The PDK used here is ASAP7 with modified .lib files: the timing, capacitance and power values were changed, while the .lef, .gds and wire RC files are unchanged. All results below are for the modified .lib, and differ from what the original PDK gives.

## src/rtl/cla_pkg.sv

```systemverilog
// Shared definitions for the pipelined carry-lookahead adder family.
// Opcode encodings, stage-count helper and configuration legality check.
package cla_pkg;

    localparam logic OP_ADD = 1'b0;
    localparam logic OP_SUB = 1'b1;

    function automatic int unsigned nseg(input int unsigned width, input int unsigned seg_width);
        return (seg_width == 0) ? 1 : width / seg_width;
    endfunction

    // Segments are built from 4-bit CLA groups and must tile the operand exactly.
    function automatic bit cfg_ok(input int unsigned width, input int unsigned seg_width);
        return (seg_width != 0) && (seg_width % 4 == 0) &&
               (width >= seg_width) && (width % seg_width == 0);
    endfunction

endpackage

```

## src/rtl/cla_segment.sv

```systemverilog
// Combinational SEG_WIDTH-bit carry-lookahead adder: 4-bit CLA groups whose
// group generate/propagate feed a single lookahead carry unit.
module cla_segment #(
    parameter int unsigned SEG_WIDTH = 16
) (
    input  logic [SEG_WIDTH-1:0] a,
    input  logic [SEG_WIDTH-1:0] b,
    input  logic                 c_in,
    output logic [SEG_WIDTH-1:0] s,
    output logic                 c_out
);

    localparam int unsigned NGRP = SEG_WIDTH / 4;

    logic [SEG_WIDTH-1:0] p, g, c;
    logic [NGRP-1:0]      gp, gg;
    logic [NGRP:0]        gc;
    logic                 pp;

    always_comb begin
        p  = a ^ b;
        g  = a & b;
        gp = '0;
        gg = '0;
        gc = '0;
        c  = '0;
        pp = 1'b0;

        for (int unsigned j = 0; j < NGRP; j++) begin
            gp[j] = &p[4*j +: 4];
            gg[j] = g[4*j+3] | (p[4*j+3] & g[4*j+2]) | (p[4*j+3] & p[4*j+2] & g[4*j+1]) |
                    ((&p[4*j+1 +: 3]) & g[4*j]);
        end

        // Lookahead unit: each group carry is a flat sum of products, not a ripple.
        gc[0] = c_in;
        for (int unsigned j = 0; j < NGRP; j++) begin
            gc[j+1] = gg[j];
            pp      = gp[j];
            for (int unsigned i = 0; i < j; i++) begin
                gc[j+1] = gc[j+1] | (pp & gg[j-1-i]);
                pp      = pp & gp[j-1-i];
            end
            gc[j+1] = gc[j+1] | (pp & c_in);
        end

        for (int unsigned j = 0; j < NGRP; j++) begin
            c[4*j]   = gc[j];
            c[4*j+1] = g[4*j] | (p[4*j] & gc[j]);
            c[4*j+2] = g[4*j+1] | (p[4*j+1] & g[4*j]) | (p[4*j+1] & p[4*j] & gc[j]);
            c[4*j+3] = g[4*j+2] | (p[4*j+2] & g[4*j+1]) | (p[4*j+2] & p[4*j+1] & g[4*j]) |
                       (p[4*j+2] & p[4*j+1] & p[4*j] & gc[j]);
        end

        s     = p ^ c;
        c_out = gc[NGRP];
    end

endmodule

```

## src/rtl/cla_pipelined_adder.sv

```systemverilog
// Pipelined CLA adder/subtractor: one SEG_WIDTH segment resolved per stage,
// carry registered between stages, valid/ready flow control with bubble collapse.
module cla_pipelined_adder
    import cla_pkg::*;
#(
    parameter int unsigned WIDTH     = 32,
    parameter int unsigned SEG_WIDTH = 16
) (
    input  logic             clk,
    input  logic             rst,
    input  logic             in_valid,
    output logic             in_ready,
    input  logic [WIDTH-1:0] in1,
    input  logic [WIDTH-1:0] in2,
    input  logic             c_in,
    input  logic             sub,
    output logic             out_valid,
    input  logic             out_ready,
    output logic [WIDTH-1:0] sum,
    output logic             c_out,
    output logic             ovf,
    output logic             zero
);

    localparam int unsigned NSEG = nseg(WIDTH, SEG_WIDTH);
    localparam int unsigned LAST = NSEG - 1;

    if (!cfg_ok(WIDTH, SEG_WIDTH)) begin : g_cfg_check
        $error("cla_pipelined_adder: WIDTH must be a multiple of SEG_WIDTH, SEG_WIDTH a multiple of 4");
    end

    logic [WIDTH-1:0] b_eff;
    logic             c_eff;

    assign b_eff = (sub == OP_ADD) ? in2 : ~in2;
    assign c_eff = (sub == OP_SUB) ? 1'b1 : c_in;

    for (genvar k = 0; k < NSEG; k++) begin : g_stage
        logic             v_q, v_d, c_q, c_d, am_q, am_d, en;
        logic             src_v, src_c, src_am, seg_co;
        logic [WIDTH-1:0] acc_q, acc_d, b_q, b_d, src_acc, src_b;
        logic [SEG_WIDTH-1:0] seg_sum;

        // acc carries finished sum segments below k and untouched A bits above.
        if (k == 0) begin : g_src
            assign src_v   = in_valid;
            assign src_acc = in1;
            assign src_b   = b_eff;
            assign src_c   = c_eff;
            assign src_am  = in1[WIDTH-1];
        end else begin : g_src
            assign src_v   = g_stage[k-1].v_q;
            assign src_acc = g_stage[k-1].acc_q;
            assign src_b   = g_stage[k-1].b_q;
            assign src_c   = g_stage[k-1].c_q;
            assign src_am  = g_stage[k-1].am_q;
        end

        if (k == LAST) begin : g_en
            assign en = ~v_q | out_ready;
        end else begin : g_en
            assign en = ~v_q | g_stage[k+1].en;
        end

        cla_segment #(.SEG_WIDTH(SEG_WIDTH)) u_seg (
            .a     (src_acc[k*SEG_WIDTH +: SEG_WIDTH]),
            .b     (src_b[k*SEG_WIDTH +: SEG_WIDTH]),
            .c_in  (src_c),
            .s     (seg_sum),
            .c_out (seg_co)
        );

        always_comb begin
            v_d   = v_q;
            acc_d = acc_q;
            b_d   = b_q;
            c_d   = c_q;
            am_d  = am_q;
            if (en) begin
                v_d = src_v;
                if (src_v) begin
                    acc_d = src_acc;
                    acc_d[k*SEG_WIDTH +: SEG_WIDTH] = seg_sum;
                    b_d   = src_b;
                    c_d   = seg_co;
                    am_d  = src_am;
                end
            end
        end

        always_ff @(posedge clk) begin
            if (rst) begin
                v_q   <= 1'b0;
                acc_q <= '0;
                b_q   <= '0;
                c_q   <= 1'b0;
                am_q  <= 1'b0;
            end else begin
                v_q   <= v_d;
                acc_q <= acc_d;
                b_q   <= b_d;
                c_q   <= c_d;
                am_q  <= am_d;
            end
        end
    end

    assign in_ready  = g_stage[0].en;
    assign out_valid = g_stage[LAST].v_q;
    assign sum       = g_stage[LAST].acc_q;
    assign c_out     = g_stage[LAST].c_q;
    assign ovf       = (g_stage[LAST].am_q == g_stage[LAST].b_q[WIDTH-1]) &
                       (g_stage[LAST].acc_q[WIDTH-1] != g_stage[LAST].am_q);
    // Qualified by valid so the flag reads 0 out of reset, like the other outputs.
    assign zero      = g_stage[LAST].v_q & ~|g_stage[LAST].acc_q;

endmodule

```

## config.mk

```make
export PLATFORM = asap7
export DESIGN_NAME = cla_pipelined_adder
export DESIGN_NICKNAME = d
export VERILOG_FILES = /design/src/rtl/cla_pkg.sv /design/src/rtl/cla_segment.sv /design/src/rtl/cla_pipelined_adder.sv
export SDC_FILE = /design/constraint.sdc
export NUM_CORES = 1
export LEC_CHECK = 0
export BUFFER_PORTS_ARGS = -buffer_cell BUFx4_ASAP7_75t_R
export CAP_MARGIN = 20
export CORE_MARGIN = 2
export CORE_UTILIZATION = 40
export CORNER = TC
export CTS_BUF_LIST = BUFx8_ASAP7_75t_R
export CTS_CLUSTER_SIZE = 14
export DETAILED_ROUTE_END_ITERATION = 12
export SLEW_MARGIN = 20
export SYNTH_ARGS = -nofsm -noshare
export SYNTH_HDL_FRONTEND = slang
export SYNTH_HIERARCHICAL = 1
export SYNTH_MINIMUM_KEEP_SIZE = 0
export SYNTH_SLANG_ARGS = --single-unit
export TC_NLDM_LIB_FILES = /design/modified/asap7sc7p5t_AO_RVT_TT_nldm_211120.lib /design/modified/asap7sc7p5t_INVBUF_RVT_TT_nldm_220122.lib /design/modified/asap7sc7p5t_OA_RVT_TT_nldm_211120.lib /design/modified/asap7sc7p5t_SIMPLE_RVT_TT_nldm_211120.lib /design/modified/asap7sc7p5t_SEQ_RVT_TT_nldm_220123.lib
export TNS_END_PERCENT = 10
```

## constraint.sdc

```tcl
# times in ps, capacitances in fF
create_clock -name clk -period 1030 [get_ports clk]
set_input_delay 154.5 -clock clk [delete_from_list [all_inputs] [get_ports clk]]
set_output_delay 154.5 -clock clk [all_outputs]
set_load 5 [all_outputs]
```

## asap7_excerpts/config.mk

```make
# Excerpt of asap7/config.mk
# A value set with ?= is a default, which the design's own settings replace.
export DONT_USE_CELLS          = *x1p*_ASAP7* *xp*_ASAP7*
export DONT_USE_CELLS          += SDF* ICG*
export MIN_ROUTING_LAYER       ?= M2
export MIN_CLK_ROUTING_LAYER   ?= M4
export MAX_ROUTING_LAYER       ?= M7
```

## asap7_excerpts/tech.lef

```lef
# Excerpt of asap7/lef/asap7_tech_1x_201209.lef
LAYER M2
  TYPE ROUTING ;
  DIRECTION HORIZONTAL ;
  WIDTH 0.018 ;
  PITCH 0.045 0.036 ;
END M2
LAYER M3
  TYPE ROUTING ;
  DIRECTION VERTICAL ;
  PITCH 0.036 ;
  WIDTH 0.018 ;
END M3
LAYER M4
  TYPE ROUTING ;
  DIRECTION HORIZONTAL ;
  PITCH 0.048 ;
  WIDTH 0.024 ;
END M4
LAYER M5
  TYPE ROUTING ;
  DIRECTION VERTICAL ;
  PITCH 0.048 ;
  WIDTH 0.024 ;
END M5
LAYER M6
  TYPE ROUTING ;
  DIRECTION HORIZONTAL ;
  PITCH 0.064 ;
  WIDTH 0.032 ;
END M6
LAYER M7
  TYPE ROUTING ;
  DIRECTION VERTICAL ;
  PITCH 0.064 ;
  WIDTH 0.032 ;
  TYPE ROUTING ;
  DIRECTION VERTICAL ;
END M7
# Excerpt of asap7/lef/asap7sc7p5t_28_R_1x_220121a.lef
SITE asap7sc7p5t
  CLASS CORE ;
  SIZE 0.054 BY 0.270 ;
END asap7sc7p5t
```

## asap7_excerpts/setRC.tcl

```tcl
# Excerpt of asap7/setRC.tcl
# kohm/um and fF/um, for estimates until the routed wires are extracted.
set_layer_rc -layer M2 -resistance 4.62311E-02 -capacitance 1.84542E-01
set_layer_rc -layer M3 -resistance 3.63251E-02 -capacitance 1.53955E-01
set_layer_rc -layer M4 -resistance 2.03083E-02 -capacitance 1.89434E-01
set_layer_rc -layer M5 -resistance 1.93005E-02 -capacitance 1.71593E-01
set_layer_rc -layer M6 -resistance 1.18619E-02 -capacitance 1.76146E-01
set_layer_rc -layer M7 -resistance 1.25311E-02 -capacitance 1.47030E-01
set_wire_rc -signal -resistance 3.23151E-02 -capacitance 1.73323E-01
set_wire_rc -clock -resistance 5.13971E-02 -capacitance 1.44549E-01
```

## asap7_excerpts/modified/cells.lib

```liberty
/* Modified .lib (not the original ASAP7 values) */
/* An excerpt, not the whole library; the values are the modified ones that the flow read. Cells:
   for some kinds of gate, the type with the most instances after synthesis (run 1). Some cells of
   the worst setup path after synthesis (run 1) are included. Some of that path's arcs have their
   delay table, with only the index points near the path's slews and loads. Of an arc's conditions,
   only those that set its delay on the path are kept. The other tables are samples, cut to their
   first index points. All files have the units and conditions of the first. Everything else is left
   out. */
/* /design/modified/asap7sc7p5t_AO_RVT_TT_nldm_211120.lib (modified) */
library (asap7sc7p5t_AO_RVT_TT_nldm_211120) {
  delay_model : table_lookup;
  capacitive_load_unit (1,ff);
  leakage_power_unit : "1pW";
  time_unit : "1ps";
  voltage_unit : "1V";
  nom_voltage : 0.7;
  lu_table_template (delay_template_7x7_x1) {
    variable_1 : input_net_transition;
    variable_2 : total_output_net_capacitance;
  }
  cell (AO22x1_ASAP7_75t_R) {
    area : 0.13122;
    leakage_power () {
      value : 47.1602;
    }
    pin (Y) {
      direction : output;
      function : "(A1 * A2) + (B1 * B2)";
    }
    pin (A1) {
      direction : input;
      capacitance : 0.283697;
    }
    pin (A2) {
      direction : input;
      capacitance : 0.310518;
    }
    pin (B1) {
      direction : input;
      capacitance : 0.301668;
    }
    pin (B2) {
      direction : input;
      capacitance : 0.321816;
    }
  }
  cell (AO32x1_ASAP7_75t_R) {
    area : 0.11664;
    pin (Y) {
      direction : output;
      function : "(A1 * A2 * A3) + (B1 * B2)";
      timing () {
        related_pin : "B2";
        timing_sense : positive_unate;
        timing_type : combinational;
        when : "(A1 * A2 * !A3 * B1)";
        cell_fall (delay_template_7x7_x1) {
          index_1 ("10, 20");
          index_2 ("0.72, 1.44, 2.88");
          values ( \
            "21.3821, 23.8243, 27.9031", \
            "23.5883, 26.0385, 30.1184" \
          );
        }
      }
    }
    pin (A1) {
      direction : input;
      capacitance : 0.381823;
    }
    pin (A2) {
      direction : input;
      capacitance : 0.316823;
    }
    pin (A3) {
      direction : input;
      capacitance : 0.353649;
    }
    pin (B1) {
      direction : input;
      capacitance : 0.336719;
    }
    pin (B2) {
      direction : input;
      capacitance : 0.304861;
    }
  }
}
/* /design/modified/asap7sc7p5t_INVBUF_RVT_TT_nldm_220122.lib (modified) */
library (asap7sc7p5t_INVBUF_RVT_TT_nldm_211120) {
  lu_table_template (delay_template_7x7_x1) {
    variable_1 : input_net_transition;
    variable_2 : total_output_net_capacitance;
  }
  cell (BUFx2_ASAP7_75t_R) {
    area : 0.0729;
    leakage_power () {
      value : 111.869;
    }
    pin (Y) {
      direction : output;
      function : "A";
    }
    pin (A) {
      direction : input;
      capacitance : 0.470166;
    }
  }
  cell (BUFx6f_ASAP7_75t_R) {
    area : 0.1458;
    pin (Y) {
      direction : output;
      function : "A";
      timing () {
        related_pin : "A";
        timing_sense : positive_unate;
        timing_type : combinational;
        cell_fall (delay_template_7x7_x1) {
          index_1 ("5, 10");
          index_2 ("5.76, 11.52");
          values ( \
            "13.3972, 16.1794", \
            "14.7528, 17.5407" \
          );
        }
      }
    }
    pin (A) {
      direction : input;
      capacitance : 1.05853;
    }
  }
  cell (INVx1_ASAP7_75t_R) {
    area : 0.04374;
    leakage_power () {
      value : 40.927;
    }
    pin (Y) {
      direction : output;
      function : "!A";
      timing () {
        related_pin : "A";
        timing_sense : negative_unate;
        timing_type : combinational;
        cell_rise (delay_template_7x7_x1) {
          index_1 ("5, 10, 20");
          index_2 ("0.72, 1.44, 2.88");
          values ( \
            "5.31851, 7.57776, 11.9931", \
            "6.69851, 8.94424, 13.3309", \
            "8.92676, 11.7568, 16.2967" \
          );
        }
      }
    }
    pin (A) {
      direction : input;
      capacitance : 0.675722;
    }
  }
}
/* /design/modified/asap7sc7p5t_OA_RVT_TT_nldm_211120.lib (modified) */
library (asap7sc7p5t_OA_RVT_TT_nldm_211120) {
  lu_table_template (delay_template_7x7_x1) {
    variable_1 : input_net_transition;
    variable_2 : total_output_net_capacitance;
  }
  power_lut_template (power_template_7x7_x1) {
    variable_1 : input_transition_time;
    variable_2 : total_output_net_capacitance;
  }
  cell (OA211x2_ASAP7_75t_R) {
    area : 0.11664;
    leakage_power () {
      value : 131.51;
    }
    pin (Y) {
      direction : output;
      function : "(A1 * B * C) + (A2 * B * C)";
      timing () {
        related_pin : "A1";
        timing_sense : positive_unate;
        timing_type : combinational;
        cell_rise (delay_template_7x7_x1) {
          index_1 ("10, 20, 40");
          index_2 ("1.44, 2.88");
          values ( \
            "20.5833, 23.6964", \
            "22.8818, 25.9837", \
            "27.1847, 30.2991" \
          );
        }
      }
      internal_power () {
        related_pin : "C";
        when : "(!A1 * A2 * B)";
        rise_power (power_template_7x7_x1) {
          index_1 ("5, 10");
          index_2 ("1.44, 2.88, 5.76");
          values ( \
            "0.184276, 0.190328, 0.198062", \
            "0.182345, 0.188535, 0.1968" \
          );
        }
      }
    }
    pin (A1) {
      direction : input;
      capacitance : 0.37095;
    }
    pin (A2) {
      direction : input;
      capacitance : 0.39285;
    }
    pin (B) {
      direction : input;
      capacitance : 0.299297;
    }
    pin (C) {
      direction : input;
      capacitance : 0.307385;
    }
  }
}
/* /design/modified/asap7sc7p5t_SIMPLE_RVT_TT_nldm_211120.lib (modified) */
library (asap7sc7p5t_SIMPLE_RVT_TT_nldm_211120) {
  lu_table_template (delay_template_7x7_x1) {
    variable_1 : input_net_transition;
    variable_2 : total_output_net_capacitance;
  }
  power_lut_template (power_template_7x7_x1) {
    variable_1 : input_transition_time;
    variable_2 : total_output_net_capacitance;
  }
  cell (AND4x1_ASAP7_75t_R) {
    area : 0.10206;
    leakage_power () {
      value : 41.4575;
    }
    pin (Y) {
      direction : output;
      function : "(A * B * C * D)";
      timing () {
        related_pin : "D";
        timing_sense : positive_unate;
        timing_type : combinational;
        cell_fall (delay_template_7x7_x1) {
          index_1 ("20, 40");
          index_2 ("0.72, 1.44");
          values ( \
            "16.2784, 18.3433", \
            "20.7877, 22.9338" \
          );
        }
      }
    }
    pin (A) {
      direction : input;
      capacitance : 0.630297;
    }
    pin (B) {
      direction : input;
      capacitance : 0.585672;
    }
    pin (C) {
      direction : input;
      capacitance : 0.582262;
    }
    pin (D) {
      direction : input;
      capacitance : 0.601846;
    }
  }
  cell (MAJx2_ASAP7_75t_R) {
    area : 0.13122;
    leakage_power () {
      value : 86.522;
    }
    pin (Y) {
      direction : output;
      function : "(A * B) + (A * C) + (B * C)";
      timing () {
        related_pin : "C";
        timing_sense : positive_unate;
        timing_type : combinational;
        when : "(!A * B)";
        cell_fall (delay_template_7x7_x1) {
          index_1 ("10, 20");
          index_2 ("1.44, 2.88");
          values ( \
            "28.7274, 32.2831", \
            "31.6061, 35.1627" \
          );
        }
      }
    }
    pin (A) {
      direction : input;
      capacitance : 0.53188;
    }
    pin (B) {
      direction : input;
      capacitance : 1.00366;
    }
    pin (C) {
      direction : input;
      capacitance : 0.853519;
    }
  }
  cell (NAND2x1_ASAP7_75t_R) {
    area : 0.08748;
    leakage_power () {
      value : 66.6019;
    }
    pin (Y) {
      direction : output;
      function : "(!A) + (!B)";
      timing () {
        related_pin : "A";
        timing_sense : negative_unate;
        timing_type : combinational;
        cell_rise (delay_template_7x7_x1) {
          index_1 ("5, 10");
          index_2 ("0.72, 1.44, 2.88");
          values ( \
            "9.96202, 12.8076, 18.3579", \
            "11.6088, 14.5478, 20.0796" \
          );
        }
      }
    }
    pin (A) {
      direction : input;
      capacitance : 0.910968;
    }
    pin (B) {
      direction : input;
      capacitance : 0.911105;
    }
  }
  cell (NOR2x2_ASAP7_75t_R) {
    area : 0.1458;
    leakage_power () {
      value : 136.225;
    }
    pin (Y) {
      direction : output;
      function : "(!A * !B)";
      timing () {
        related_pin : "A";
        timing_sense : negative_unate;
        timing_type : combinational;
        cell_rise (delay_template_7x7_x1) {
          index_1 ("5, 10, 20");
          index_2 ("1.44, 2.88");
          values ( \
            "7.25704, 9.48278", \
            "8.41756, 10.6577", \
            "10.2482, 12.7503" \
          );
        }
      }
    }
    pin (A) {
      direction : input;
      capacitance : 1.54463;
    }
    pin (B) {
      direction : input;
      capacitance : 1.64066;
    }
  }
  cell (OR2x2_ASAP7_75t_R) {
    area : 0.08748;
    leakage_power () {
      value : 109.636;
    }
    pin (Y) {
      direction : output;
      function : "(A) + (B)";
      timing () {
        related_pin : "A";
        timing_sense : positive_unate;
        timing_type : combinational;
        cell_rise (delay_template_7x7_x1) {
          index_1 ("5, 10");
          index_2 ("1.44, 2.88");
          values ( \
            "14.0176, 16.5736", \
            "15.3542, 17.9222" \
          );
        }
      }
    }
    pin (A) {
      direction : input;
      capacitance : 0.547254;
    }
    pin (B) {
      direction : input;
      capacitance : 0.562425;
    }
  }
  cell (XOR2x1_ASAP7_75t_R) {
    area : 0.17496;
    pin (Y) {
      direction : output;
      function : "(A * !B) + (!A * B)";
      timing () {
        related_pin : "B";
        timing_sense : positive_unate;
        timing_type : combinational;
        when : "!A";
        cell_fall (delay_template_7x7_x1) {
          index_1 ("20, 40, 80");
          index_2 ("1.44, 2.88");
          values ( \
            "35.306, 39.4216", \
            "42.6867, 46.7131", \
            "53.5354, 57.8553" \
          );
        }
      }
    }
    pin (A) {
      direction : input;
      capacitance : 1.48862;
    }
    pin (B) {
      direction : input;
      capacitance : 1.49213;
    }
  }
  cell (XOR2x2_ASAP7_75t_R) {
    area : 0.16038;
    leakage_power () {
      value : 184.257;
    }
    pin (Y) {
      direction : output;
      function : "(A * !B) + (!A * B)";
      internal_power () {
        related_pin : "B";
        when : "!A";
        rise_power (power_template_7x7_x1) {
          index_1 ("5, 10, 20");
          index_2 ("1.44, 2.88, 5.76");
          values ( \
            "0.243613, 0.251231, 0.26097", \
            "0.240165, 0.248204, 0.258079", \
            "0.236736, 0.243894, 0.249628" \
          );
        }
      }
    }
    pin (A) {
      direction : input;
      capacitance : 0.90242;
    }
    pin (B) {
      direction : input;
      capacitance : 0.95259;
    }
  }
}
/* /design/modified/asap7sc7p5t_SEQ_RVT_TT_nldm_220123.lib (modified) */
library (asap7sc7p5t_SEQ_RVT_TT_nldm_220123) {
  lu_table_template (delay_template_7x7) {
    variable_1 : input_net_transition;
    variable_2 : total_output_net_capacitance;
  }
  power_lut_template (passive_power_template_7x1) {
    variable_1 : input_transition_time;
  }
  cell (DFFHQNx1_ASAP7_75t_R) {
    area : 0.2916;
    leakage_power () {
      value : 114.868;
    }
    pin (QN) {
      direction : output;
      function : "IQN";
      timing () {
        related_pin : "CLK";
        timing_sense : non_unate;
        timing_type : rising_edge;
        cell_rise (delay_template_7x7) {
          index_1 ("5, 10, 20");
          index_2 ("0.72, 1.44");
          values ( \
            "47.3545, 52.2761", \
            "49.0974, 54.0246", \
            "52.3883, 57.3169" \
          );
        }
      }
    }
    pin (CLK) {
      direction : input;
      capacitance : 0.446252;
      internal_power () {
        when : "(!D * !QN)";
        fall_power (passive_power_template_7x1) {
          index_1 ("5, 10");
          values ( \
            "0.872232, 0.867016" \
          );
        }
      }
    }
    pin (D) {
      direction : input;
      capacitance : 0.525293;
    }
    ff (IQN,IQNN) {
      clocked_on : "CLK";
      next_state : "!D";
    }
  }
}
```

(results with the modified .lib)
=== Use of the excerpt's cells after synthesis (run 1) ===
{| class="wikitable"
|+ Cells by type
! cell type !! number !! area (sq um)
|-
| INVx1 || 106 || 4.636
|-
| OA211x2 || 88 || 10.264
|-
| DFFHQNx1 || 86 || 25.078
|-
| BUFx2 || 59 || 4.301
|-
| XOR2x2 || 46 || 7.377
|-
| OR2x2 || 46 || 4.024
|-
| BUFx6f || 23 || 3.353
|-
| XOR2x1 || 22 || 3.849
|-
| NAND2x1 || 19 || 1.662
|-
| MAJx2 || 16 || 2.100
|-
| AND4x1 || 11 || 1.123
|-
| AO22x1 || 10 || 1.312
|-
| AO32x1 || 6 || 0.700
|-
| NOR2x2 || 1 || 0.146
|-
| other types (22) || 148 || 17.817
|-
| all cells || 687 || 87.742
|}

=== Slew, load and delay along the worst setup path after synthesis (run 1) ===
Ideal clock, no wire load.

* Kind: in2reg
* Input arrival: 154.5 ps

{| class="wikitable"
|+ Arcs
! cell type !! pins !! transitions !! input slew (ps) !! load (fF) !! arc delay (ps) !! arrival at the output (ps)
|-
| BUFx6f || A->Y || fall->fall || 0.0 || 6.93 || 12.6 || 167.1
|-
| BUFx6f || A->Y || fall->fall || 9.3 || 9.85 || 16.5 || 183.6
|-
| BUFx3 || A->Y || fall->fall || 11.7 || 8.67 || 20.9 || 204.6
|-
| XOR2x2 || A->Y || fall->fall || 17.6 || 3.18 || 42.1 || 246.7
|-
| XOR2x1 || B->Y || fall->fall || 21.8 || 2.12 || 37.9 || 284.6
|-
| AND4x1 || D->Y || fall->fall || 26.9 || 0.44 || 17.0 || 301.6
|-
| AO21x2 || B->Y || fall->fall || 5.4 || 2.43 || 19.8 || 321.4
|-
| AO32x1 || B2->Y || fall->fall || 10.4 || 0.43 || 20.5 || 341.9
|-
| AO21x1 || B->Y || fall->fall || 7.1 || 1.80 || 18.3 || 360.2
|-
| MAJx2 || C->Y || fall->fall || 11.9 || 0.95 || 28.1 || 388.3
|-
| XOR2x2 || B->Y || fall->rise || 10.6 || 0.37 || 38.9 || 427.2
|-
| OA211x2 || A1->Y || rise->rise || 10.3 || 0.55 || 18.7 || 445.9
|-
| BUFx3 || A->Y || rise->rise || 7.9 || 0.53 || 11.0 || 456.9
|}

* Data arrival time: 456.9 ps
* Required time: 1019.3 ps
* Setup slack: 562.4 ps

(results with the modified .lib)
==> run_results.csv, run 1 <==
group,metric,value,unit
layout,syn_to_final_growth,4.90,%
cts,numCtsBuffers,9,
placed_design,port_buffers,106,
cts,cts-root-buf,"BUFx8",
setup_path,critPathRequiredTime,1056,ps
die,coreArea,215,µm²
sta,worst_slew_pin_slew,217,ps
detailed_routing,ant_nets,0,
flow_run,cap_violations,0,
synth,synthCells,687,
die,io_pins,107,
die,row_count,54,
synth,synth_area_leader_cell,"DFFHQNx1",
pwr,power,348,µW
layout,layout.nets,763,
grt,gr-usage-all-layers,0.0551,
cts,cts_buffer_depth,2,
detailed_routing,drt-m2-wl,728,µm
placed_design,place_hpwl,1300,µm
cts,clk_latency,40,ps
grt,grt_max_degree,86,
detailed_routing,drt_iter0_drc,157,
hold_path,hold_path_class,"reg -> reg",
synth,ys_types,36,
sta,layout_min_cycle_time,447,ps
pwr,ir_drop,0.00101,V
synth,ys_seq_area_frac,0.286,
sta,fin_crit_sh,0.434,
cts,cts_tree,"done",
sta,max_slew_margin,0.322,
layout,fin_cells,798,
sta,drv_slew,0,
sta,rsz0062_at_grt,"false",
cts,cts.clk_slew.worst_paths,13,ps
die,start_util,0.408,
synth,synth_nets,765,
cts,ctsHoldBuffers,0,
grt,grt-ovfl-total,0,
synth,synth_area_leaders,"DFFHQNx1, OA211x2, XOR2x2, INVx1, BUFx2",
layout,nFillCells,1064,
synth,synth.most_common_cell,"INVx1",
sta,setup_tns,0,ps
detailed_routing,drt-vias-per-instance,6.64,
synth,synth_seq_cells,86,
setup_path,critical_path_class,"in -> reg",
setup_path,crit_path_end_kind,"flop",
die,chipHeight,18.8,µm
grt,grt_pass1_wl,2570,µm
detailed_routing,wl_m3,686,µm
placed_design,gp_congestion,0.568,
sta,worst_slack,583,ps
synth,ys_warn_count,34,
setup_path,cp.arrival,473,ps
synth,syn_avg_cell_area,0.128,µm²
die,die_x,18.8,µm
synth,async_reset_ff_frac,0,
detailed_routing,drt_first_pass_iters,4,
layout,antennaDiodeCount,0,
sta,hold_viol_final,0,
detailed_routing,routed_wirelength,1640,µm
sta,finalSetupViolations,0,
status,status,"completed",
cts,cts_resized,0,
detailed_routing,drc,0,
cts,clock-sinks,86,
synth,yosysTopAreaCellShare,0.286,
sta,clock.fmax,2.24,GHz
placed_design,place_inst,782,
placed_design,pre_cts_slack,537,ps
synth,yosys-top-cells-count,"INVx1, OA211x2, DFFHQNx1, BUFx2",
pwr,leakagePower,53.6,nW
sta,fin_skew,3.00,ps
synth,syn_area,87.7,µm²
cts,postCtsSetupRepairBufs,0,
detailed_routing,num_vias,5296,
setup_path,cp-start-kind,"input port",
die,dieArea,354,µm²
detailed_routing,m4_length,133,µm
cts,cts_max_level,3,
layout,final_core_util,0.428,
detailed_routing,wire_per_inst,2.05,µm
layout,layout-drive-gt1-share,0.501,
synth,synthFlopType,"DFFHQNx1",
setup_path,crit_fanout,33,
grt,first_global_vias,5028,
pwr,power.density,3780,mW/mm²
[cells in the final DEF (no fill, tap or decap), types with 10 or more instances in the layout]
cell type / instances
INVx1: 107
BUFx4: 106
OA211x2: 88
DFFHQNx1: 86
XOR2x2: 46
OR2x2: 46
OR3x1: 40
XOR2x1: 22
NAND2x1: 19
MAJx2: 16
XNOR2x1: 12
AND4x1: 11
AO22x1: 10
[area by class of cell]
type | instances | area, µm² | area share
clock buffer | 9 | 1.57 | 0.0171
clock inverter | 7 | 0.525 | 0.00570
inverter | 106 | 4.64 | 0.0504
multi-input combinational | 374 | 46.1 | 0.501
tap | 108 | 3.15 | 0.0342
timing repair buffer | 108 | 11.0 | 0.119
sequential | 86 | 25.1 | 0.272
[cells by family after synthesis]
family,after synthesis,share of synthesized area
simple gates,137,0.142
compound gates,127,0.178
xor+xnor,86,0.163
flops,86,0.286
buf+inv,227,0.189
fa+ha+maj,24,0.0425
[power breakdown]
group	switching [mW]	internal (mW)	total, mW
clock	0.0353	0.0382	0.0735
sequential	0.00322	0.168	0.171
combinational	0.0427	0.0604	0.103
[sequential cells by signal, indices dropped and copies added, names as in the netlist]
signal,flops
g_stage.am_q,2
g_stage.v_q,1
c_out,1
g_stage.acc_q,31
g_stage.c_q,1
out_valid,1
sum,32
g_stage.b_q,17
[path summary, 6_finish.rpt]
| check | start | endpoint | slack (ps) | cells after the start |
|---|---|---|---|---|
| worst max register to register | g_stage[0].b_q[16] | sum[27] | 727 | 10 |
| worst min register to register | c_out | c_out | 65 | 2 |
| worst max-delay path | sub | g_stage[0].acc_q[11] | 583 | 10 |
| worst min-delay path | c_out | c_out | 65 | 2 |
[stage by stage]
step	instance area, µm²	hold WS [ps]
6_report	92.0	65.5
5_1_grt	92.0	69.2
4_1_cts	92.0	65.4
3_5_place_dp	89.9	65.4
3_3_place_gp	89.9	65.2
2_1_floorplan	87.7	77.7
[metal layers]
layer / vias to the layer above / share of wire / GRT usage
M6: 0 / 0 / 0
M3: 237 / 0.42 / 0.0944
M2: 2870 / 0.44 / 0.131
M1: 2119 / - / -
M7: - / 0 / 0
M5: 0 / 0.053 / 0.0241
M4: 70 / 0.081 / 0.0221
[worst max-delay path, cell delays in order]
cell	delay (ps)
BUFx4	40
XOR2x2	59
MAJx2	33
MAJx2	31
AO21x2	22
AO32x1	22
AO21x1	19
MAJx2	29
XOR2x2	39
OA211x2	19
Power figures use the tool's default switching activity.
==> run 2: changes to the inputs <==
Clock period 1030 ps to 450 ps, I/O delays scaled along.
(results with the modified .lib)
==> run 2 against run 1 <==
Clock power up 140%. Final area up 0.17%. Setup slack worse by 470 ps. Global-route usage about the same. Non-clock buffer count up 1. Total power up 130%. Final cell count up 0.13%. Die area unchanged. Critical endpoint is now g_stage[0].acc_q[15].
==> run_results.csv, run 2 (synthesis gave the netlist of run 1 again) <==
group,metric,value,unit
status,status,"completed",
cts,cts_tree,"done",
detailed_routing,routed_wirelength,1620,µm
detailed_routing,m4_length,152,µm
sta,max_slew_margin,0.312,
detailed_routing,drt-vias-per-instance,6.65,
detailed_routing,ant_nets,0,
hold_path,hp-start,"rst",
sta,worst_slew_pin_slew,220,ps
sta,setup_tns,0,ps
sta,fin_crit_sh,0.746,
placed_design,place_hpwl,1310,µm
grt,grt_max_degree,66,
layout,syn_to_final_growth,5.09,%
cts,cts_buffer_depth,2,
pwr,leakagePower,53.8,nW
pwr,power.density,8680,mW/mm²
grt,first_global_vias,4878,
hold_path,worst_hold_path.num_cells,2,
detailed_routing,drt_iter0_drc,134,
setup_path,critical_path_class,"in -> reg",
pwr,ir_drop,0.00196,V
die,die_x,18.8,µm
detailed_routing,wl_m3,673,µm
die,chipHeight,18.8,µm
cts,cts_max_level,3,
setup_path,crit_start,"sub",
setup_path,cp-start-kind,"input port",
grt,grt_pass1_wl,2570,µm
placed_design,port_buffers,106,
placed_design,gp_congestion,0.596,
cts,clk_latency,39,ps
sta,hold_viol_final,0,
sta,layout_min_cycle_time,336,ps
layout,antennaDiodeCount,0,
sta,rsz0062_at_grt,"false",
setup_path,critPathRequiredTime,475,ps
cts,clock-sinks,86,
setup_path,r2r_setup_slack,147,ps
sta,drv_slew,0,
die,coreArea,215,µm²
layout,layout_common_cells,"INVx1, BUFx4, OA211x2, DFFHQNx1",
cts,ctsHoldBuffers,0,
sta,clock.fmax,2.98,GHz
cts,cts.clk_slew.worst_paths,13,ps
hold_path,hold_end,"g_stage[0].v_q",
layout,layout-drive-gt1-share,0.502,
detailed_routing,drt-m2-wl,712,µm
sta,fin_skew,2.35,ps
flow_run,cap_violations,0,
setup_path,reg2regPathDepth,10,
cts,cts-root-buf,"BUFx8",
setup_path,crit_fanout,16,
hold_path,hold_path_class,"in -> reg",
layout,nFillCells,1073,
detailed_routing,drc,0,
grt,gr-usage-all-layers,0.0553,
grt,grt-ovfl-total,0,
die,start_util,0.408,
die,dieArea,354,µm²
sta,finalSetupViolations,0,
detailed_routing,dr.max_layer_used,"M5",
layout,layout.nets,764,
setup_path,cp.arrival,361,ps
detailed_routing,drt_first_pass_iters,4,
setup_path,timing.rr.end,"sum[27]",
cts,postCtsSetupRepairBufs,0,
layout,largest_register_ffs,32,
die,row_count,54,
setup_path,timing.rr.start,"g_stage[0].b_q[16]",
layout,layout_commonest_cell,"INVx1",
sta,worst_slack,114,ps
cts,cts_resized,0,
setup_path,crit_path_end_kind,"flop",
detailed_routing,wire_per_inst,2.02,µm
placed_design,pre_cts_slack,73.4,ps
die,io_pins,107,
cts,numCtsBuffers,9,
detailed_routing,num_vias,5317,
-- run 2: cell types whose count changed in the layout (fill, tap and decap cells not counted) --
cell   delta
BUFx8     +1
BUFx3     +1
INVx5     -1
-- run 2: worst max-delay path by stage --
stage / cells past startpoint / end
2_1_floorplan: 13 / g_stage[0].acc_q[11]
3_3_place_gp: 10 / g_stage[0].acc_q[11]
3_5_place_dp: 10 / g_stage[0].acc_q[11]
4_1_cts: 10 / g_stage[0].acc_q[11]
5_1_grt: 10 / g_stage[0].acc_q[15]
6_report: 10 / g_stage[0].acc_q[15]
-- run 2: metrics by stage --
step / total power [mW] / instances / hold slack [ps] / utilization / area [µm²]
after CTS: 0.804 / 799 / 34.7 / 0.429 / 92.2
final: 0.800 / 799 / 35.5 / 0.429 / 92.2
after global routing: 0.823 / 799 / 33.3 / 0.429 / 92.2
after floorplan: 0.625 / 687 / 60.5 / - / 87.7
after detailed placement: 0.638 / 783 / 66.0 / 0.419 / 90.0
after global placement: 0.635 / 783 / 65.3 / 0.419 / 90.0
-- run 2: where the power goes --
group / internal (mW) / leakage (nW) / total [mW] / switching, mW
Sequential: 0.384 / 9.73 / 0.391 / 0.00736
Combinational: 0.138 / 41.7 / 0.237 / 0.0981
Clock: 0.0948 / 2.31 / 0.173 / 0.0777
-- run 2: metal layers --
layer  up-vias  track usage
M1        2122            -
M2        2852        0.131
M3         273       0.0935
M4          70       0.0254
M5           0       0.0229
M6           0            0
M7           -            0
-- run 2: critical path: stages --
cell	delay (ps)
BUFx4	25
XOR2x2	58
XOR2x1	38
AND5x1	33
OA31x2	21
AOI221x1	16
OAI21x1	20
MAJx2	28
XOR2x1	25
OA211x2	21
-- run 2: cell type report --
type | instances | area, µm² | area share
inverter | 106 | 4.64 | 0.0503
tap | 108 | 3.15 | 0.0342
sequential | 86 | 25.1 | 0.272
clock inverter | 6 | 0.423 | 0.00459
timing repair buffer | 109 | 11.1 | 0.120
multi-input combinational | 374 | 46.1 | 0.500
clock buffer | 10 | 1.75 | 0.0190
==> run 3: changes to the inputs <==
Settings changed: ABC_AREA set to 1.
Clock period 450 ps to 326 ps, I/O delays scaled along.
(results with the modified .lib)
==> run 3 against run 2 <==
Count of clock-buffer cells in the layout decreased by 1. Combinational power increased by 49%. Flip-flop and latch count unchanged. Non-clock buffer count increased by 10. Final area increased by 16%. Via count increased by 13%. Synthesized area increased by 14%. Synthesized cell count increased by 26%. Routed wire length increased by 5.9%. Clock skew increased by 0.42 ps. Largest power group unchanged.
==> run_results.csv, run 3 <==
group,metric,value,unit
status,status,"completed",
hold_path,worst_hold_path.num_cells,4,
synth,synth_area_leader_cell,"DFFHQNx1",
synth,ys_seq_area_frac,0.251,
cts,cts.clk_slew.worst_paths,16,ps
cts,ctsHoldBuffers,0,
layout,layout_commonest_cell,"INVx1",
synth,synth_seq_cells,86,
hold_path,hp-start,"in1[17]",
layout,nFillCells,1319,
pwr,leakagePower,59.9,nW
synth,yosys-top-cells-count,"INVx1, DFFHQNx1, NAND2x1, NOR2x1, AOI21x1",
placed_design,pre_cts_slack,-1.53,ps
layout,layout.nets,973,
synth,syn_avg_cell_area,0.115,µm²
pwr,clkPwrFrac,0.216,
die,start_util,0.412,
detailed_routing,ant_nets,0,
synth,synthCells,868,
synth,synth.most_common_cell,"INVx1",
sta,fin_skew,2.77,ps
cts,postCtsSetupRepairBufs,0,
grt,grt-ovfl-total,0,
detailed_routing,drt_first_pass_iters,4,
sta,finalSetupViolations,0,
synth,synth_adder_area_share,0.0216,
setup_path,crit_fanout,5,
sta,layout_min_cycle_time,290,ps
pwr,power_frac_seq,0.476,
sta,worst_slack,36.0,ps
layout,syn_to_final_growth,7.05,%
hold_path,hold_path_class,"in -> reg",
placed_design,place_hpwl,1420,µm
synth,synth_comb_area_leader,"compound AO/OA/AOI/OAI gates",
grt,grt_max_degree,50,
layout,layout_common_cells,"INVx1, BUFx4, DFFHQNx1, NAND2x1, NOR2x1",
detailed_routing,wire_per_inst,1.69,µm
placed_design,port_buffers,106,
cts,clk_latency,40,ps
setup_path,cp-start-kind,"flop",
synth,async_reset_ff_frac,0,
pwr,ir_drop,0.00269,V
die,chipHeight,19.8,µm
synth,syn_area,99.8,µm²
grt,gr-usage-all-layers,0.0542,
grt,first_global_vias,5461,
synth,synthXorXnorAreaFrac,0.0859,
synth,yosysTopAreaCellShare,0.251,
placed_design,gp_congestion,0.533,
layout,layout-drive-gt1-share,0.341,
detailed_routing,num_vias,5993,
sta,hold_viol_final,0,
sta,max_slew_margin,0.506,
sta,clock.fmax,3.45,GHz
synth,synthFlopType,"DFFHQNx1",
setup_path,r2r_setup_slack,36,ps
die,io_pins,107,
setup_path,timing.rr.start,"g_stage[0].acc_q[22]",
synth,synth-compound-area-share,0.244,
sta,drv_slew,0,
pwr,power.internal,830,µW
detailed_routing,drt_iter0_drc,70,
cts,clock-sinks,86,
sta,fin_crit_sh,0.890,
pwr,power_switching,312,µW
pwr,p_sw_frac,0.273,
detailed_routing,drt-vias-per-instance,5.91,
cts,cts-root-buf,"BUFx8",
layout,largest_register_ffs,32,
setup_path,critical_path_class,"reg -> reg",
sta,rsz0062_at_grt,"false",
die,row_count,57,
pwr,power.density,10700,mW/mm²
cts,cts_tree,"done",
hold_path,hold_end,"g_stage[0].acc_q[17]",
layout,final_core_util,0.442,
die,coreArea,242,µm²
setup_path,timing.rr.end,"sum[29]",
cts,cts_resized,0,
detailed_routing,drc,0,
setup_path,reg2regPathDepth,13,
cts,cts_max_level,3,
synth,synth_nets,946,
layout,antennaDiodeCount,0,
cts,cts_buffer_depth,2,
setup_path,critPathRequiredTime,360,ps
die,dieArea,392,µm²
die,die_x,19.8,µm
setup_path,cp.arrival,324,ps
setup_path,crit_path_end_kind,"flop",
pwr,p_comb_frac,0.309,
sta,worst_slew_pin_slew,158,ps
synth,ys_types,33,
grt,grt_pass1_wl,2760,µm
pwr,power,1.14,mW
synth,synth-simple-area-share,0.210,
detailed_routing,routed_wirelength,1710,µm
synth,synth_area_leaders,"DFFHQNx1, AOI21x1, INVx1, NAND2x1, NOR2x1",
synth,ys_warn_count,34,
cts,numCtsBuffers,9,
flow_run,cap_violations,0,
run 3: cell types whose count changed in the layout (fill, tap and decap cells not counted), sizes merged, moves of 42 or more:
cell,change
AOI21,+74
INV,+70
NAND2,+67
NOR2,+90
OA211,-51
OR2,-44
XOR2,-42
run 3: cells by family after synthesis:
logic type | Yosys count
buf+inv | 279
simple gates | 224
compound gates | 215
flops | 86
xor+xnor | 52
fa+ha+maj | 12
run 3: through the flow:
step / area, µm² / cells / setup TNS (ps) / hold WS, ps
floorplan: 100 / 868 / 0 / 55.7
global placement: 104 / 998 / 0 / 56.8
detailed placement: 104 / 998 / -1.53 / 57.2
CTS: 107 / 1014 / 0 / 31.3
global route: 107 / 1014 / 0 / 30.4
finish: 107 / 1014 / 0 / 32.9
run 3: worst max-delay path by stage:
stage	cells past startpoint	slack (ps)	startpoint	end
floorplan	15	0.2	sub	g_stage[0].acc_q[13]
global placement	12	2	sub	g_stage[0].acc_q[9]
detailed placement	13	-2	sub	g_stage[0].acc_q[13]
CTS	13	34	g_stage[0].acc_q[22]	sum[29]
global route	13	22	g_stage[0].acc_q[22]	sum[29]
finish	13	36	g_stage[0].acc_q[22]	sum[29]
run 3: layout make-up:
cell class              instances  area (µm²)  area share
clock buffers                   9        1.57      0.0147
multi-input cells             503        56.1       0.525
repair buffers                119        12.1       0.113
flip-flops and latches         86        25.1       0.235
well taps                     114        3.32      0.0311
clock inverters                 7       0.846     0.00792
inverters                     176        7.79      0.0729
run 3: critical path, stage by stage (launching register included):
cell and delay (ps):
DFFHQNx1 50, INVx1 14, AND2x2 20, NOR2x1 15, OAI21x1 14, OAI21x1 22
AOI21x1 13, OAI21x1 10, INVx1 11, FAx1 23, XNOR2x2 50, INVx1 8
NAND2x1 7, OA211x2 26
run 3: power groups by stage:
stage / combinational, mW / clock [mW] / sequential, mW
finish: 0.352 / 0.246 / 0.543
global route: 0.373 / 0.262 / 0.544
CTS: 0.357 / 0.251 / 0.544
detailed placement: 0.356 / 0 / 0.557
global placement: 0.355 / 0 / 0.557
floorplan: 0.326 / 0 / 0.556
run 3: routing by layer:
layer,wire [µm],global-route usage
M5,92,0.0216
M2,803,0.138
M4,141,0.0230
M7,0,0
M6,0,0
M3,675,0.0863
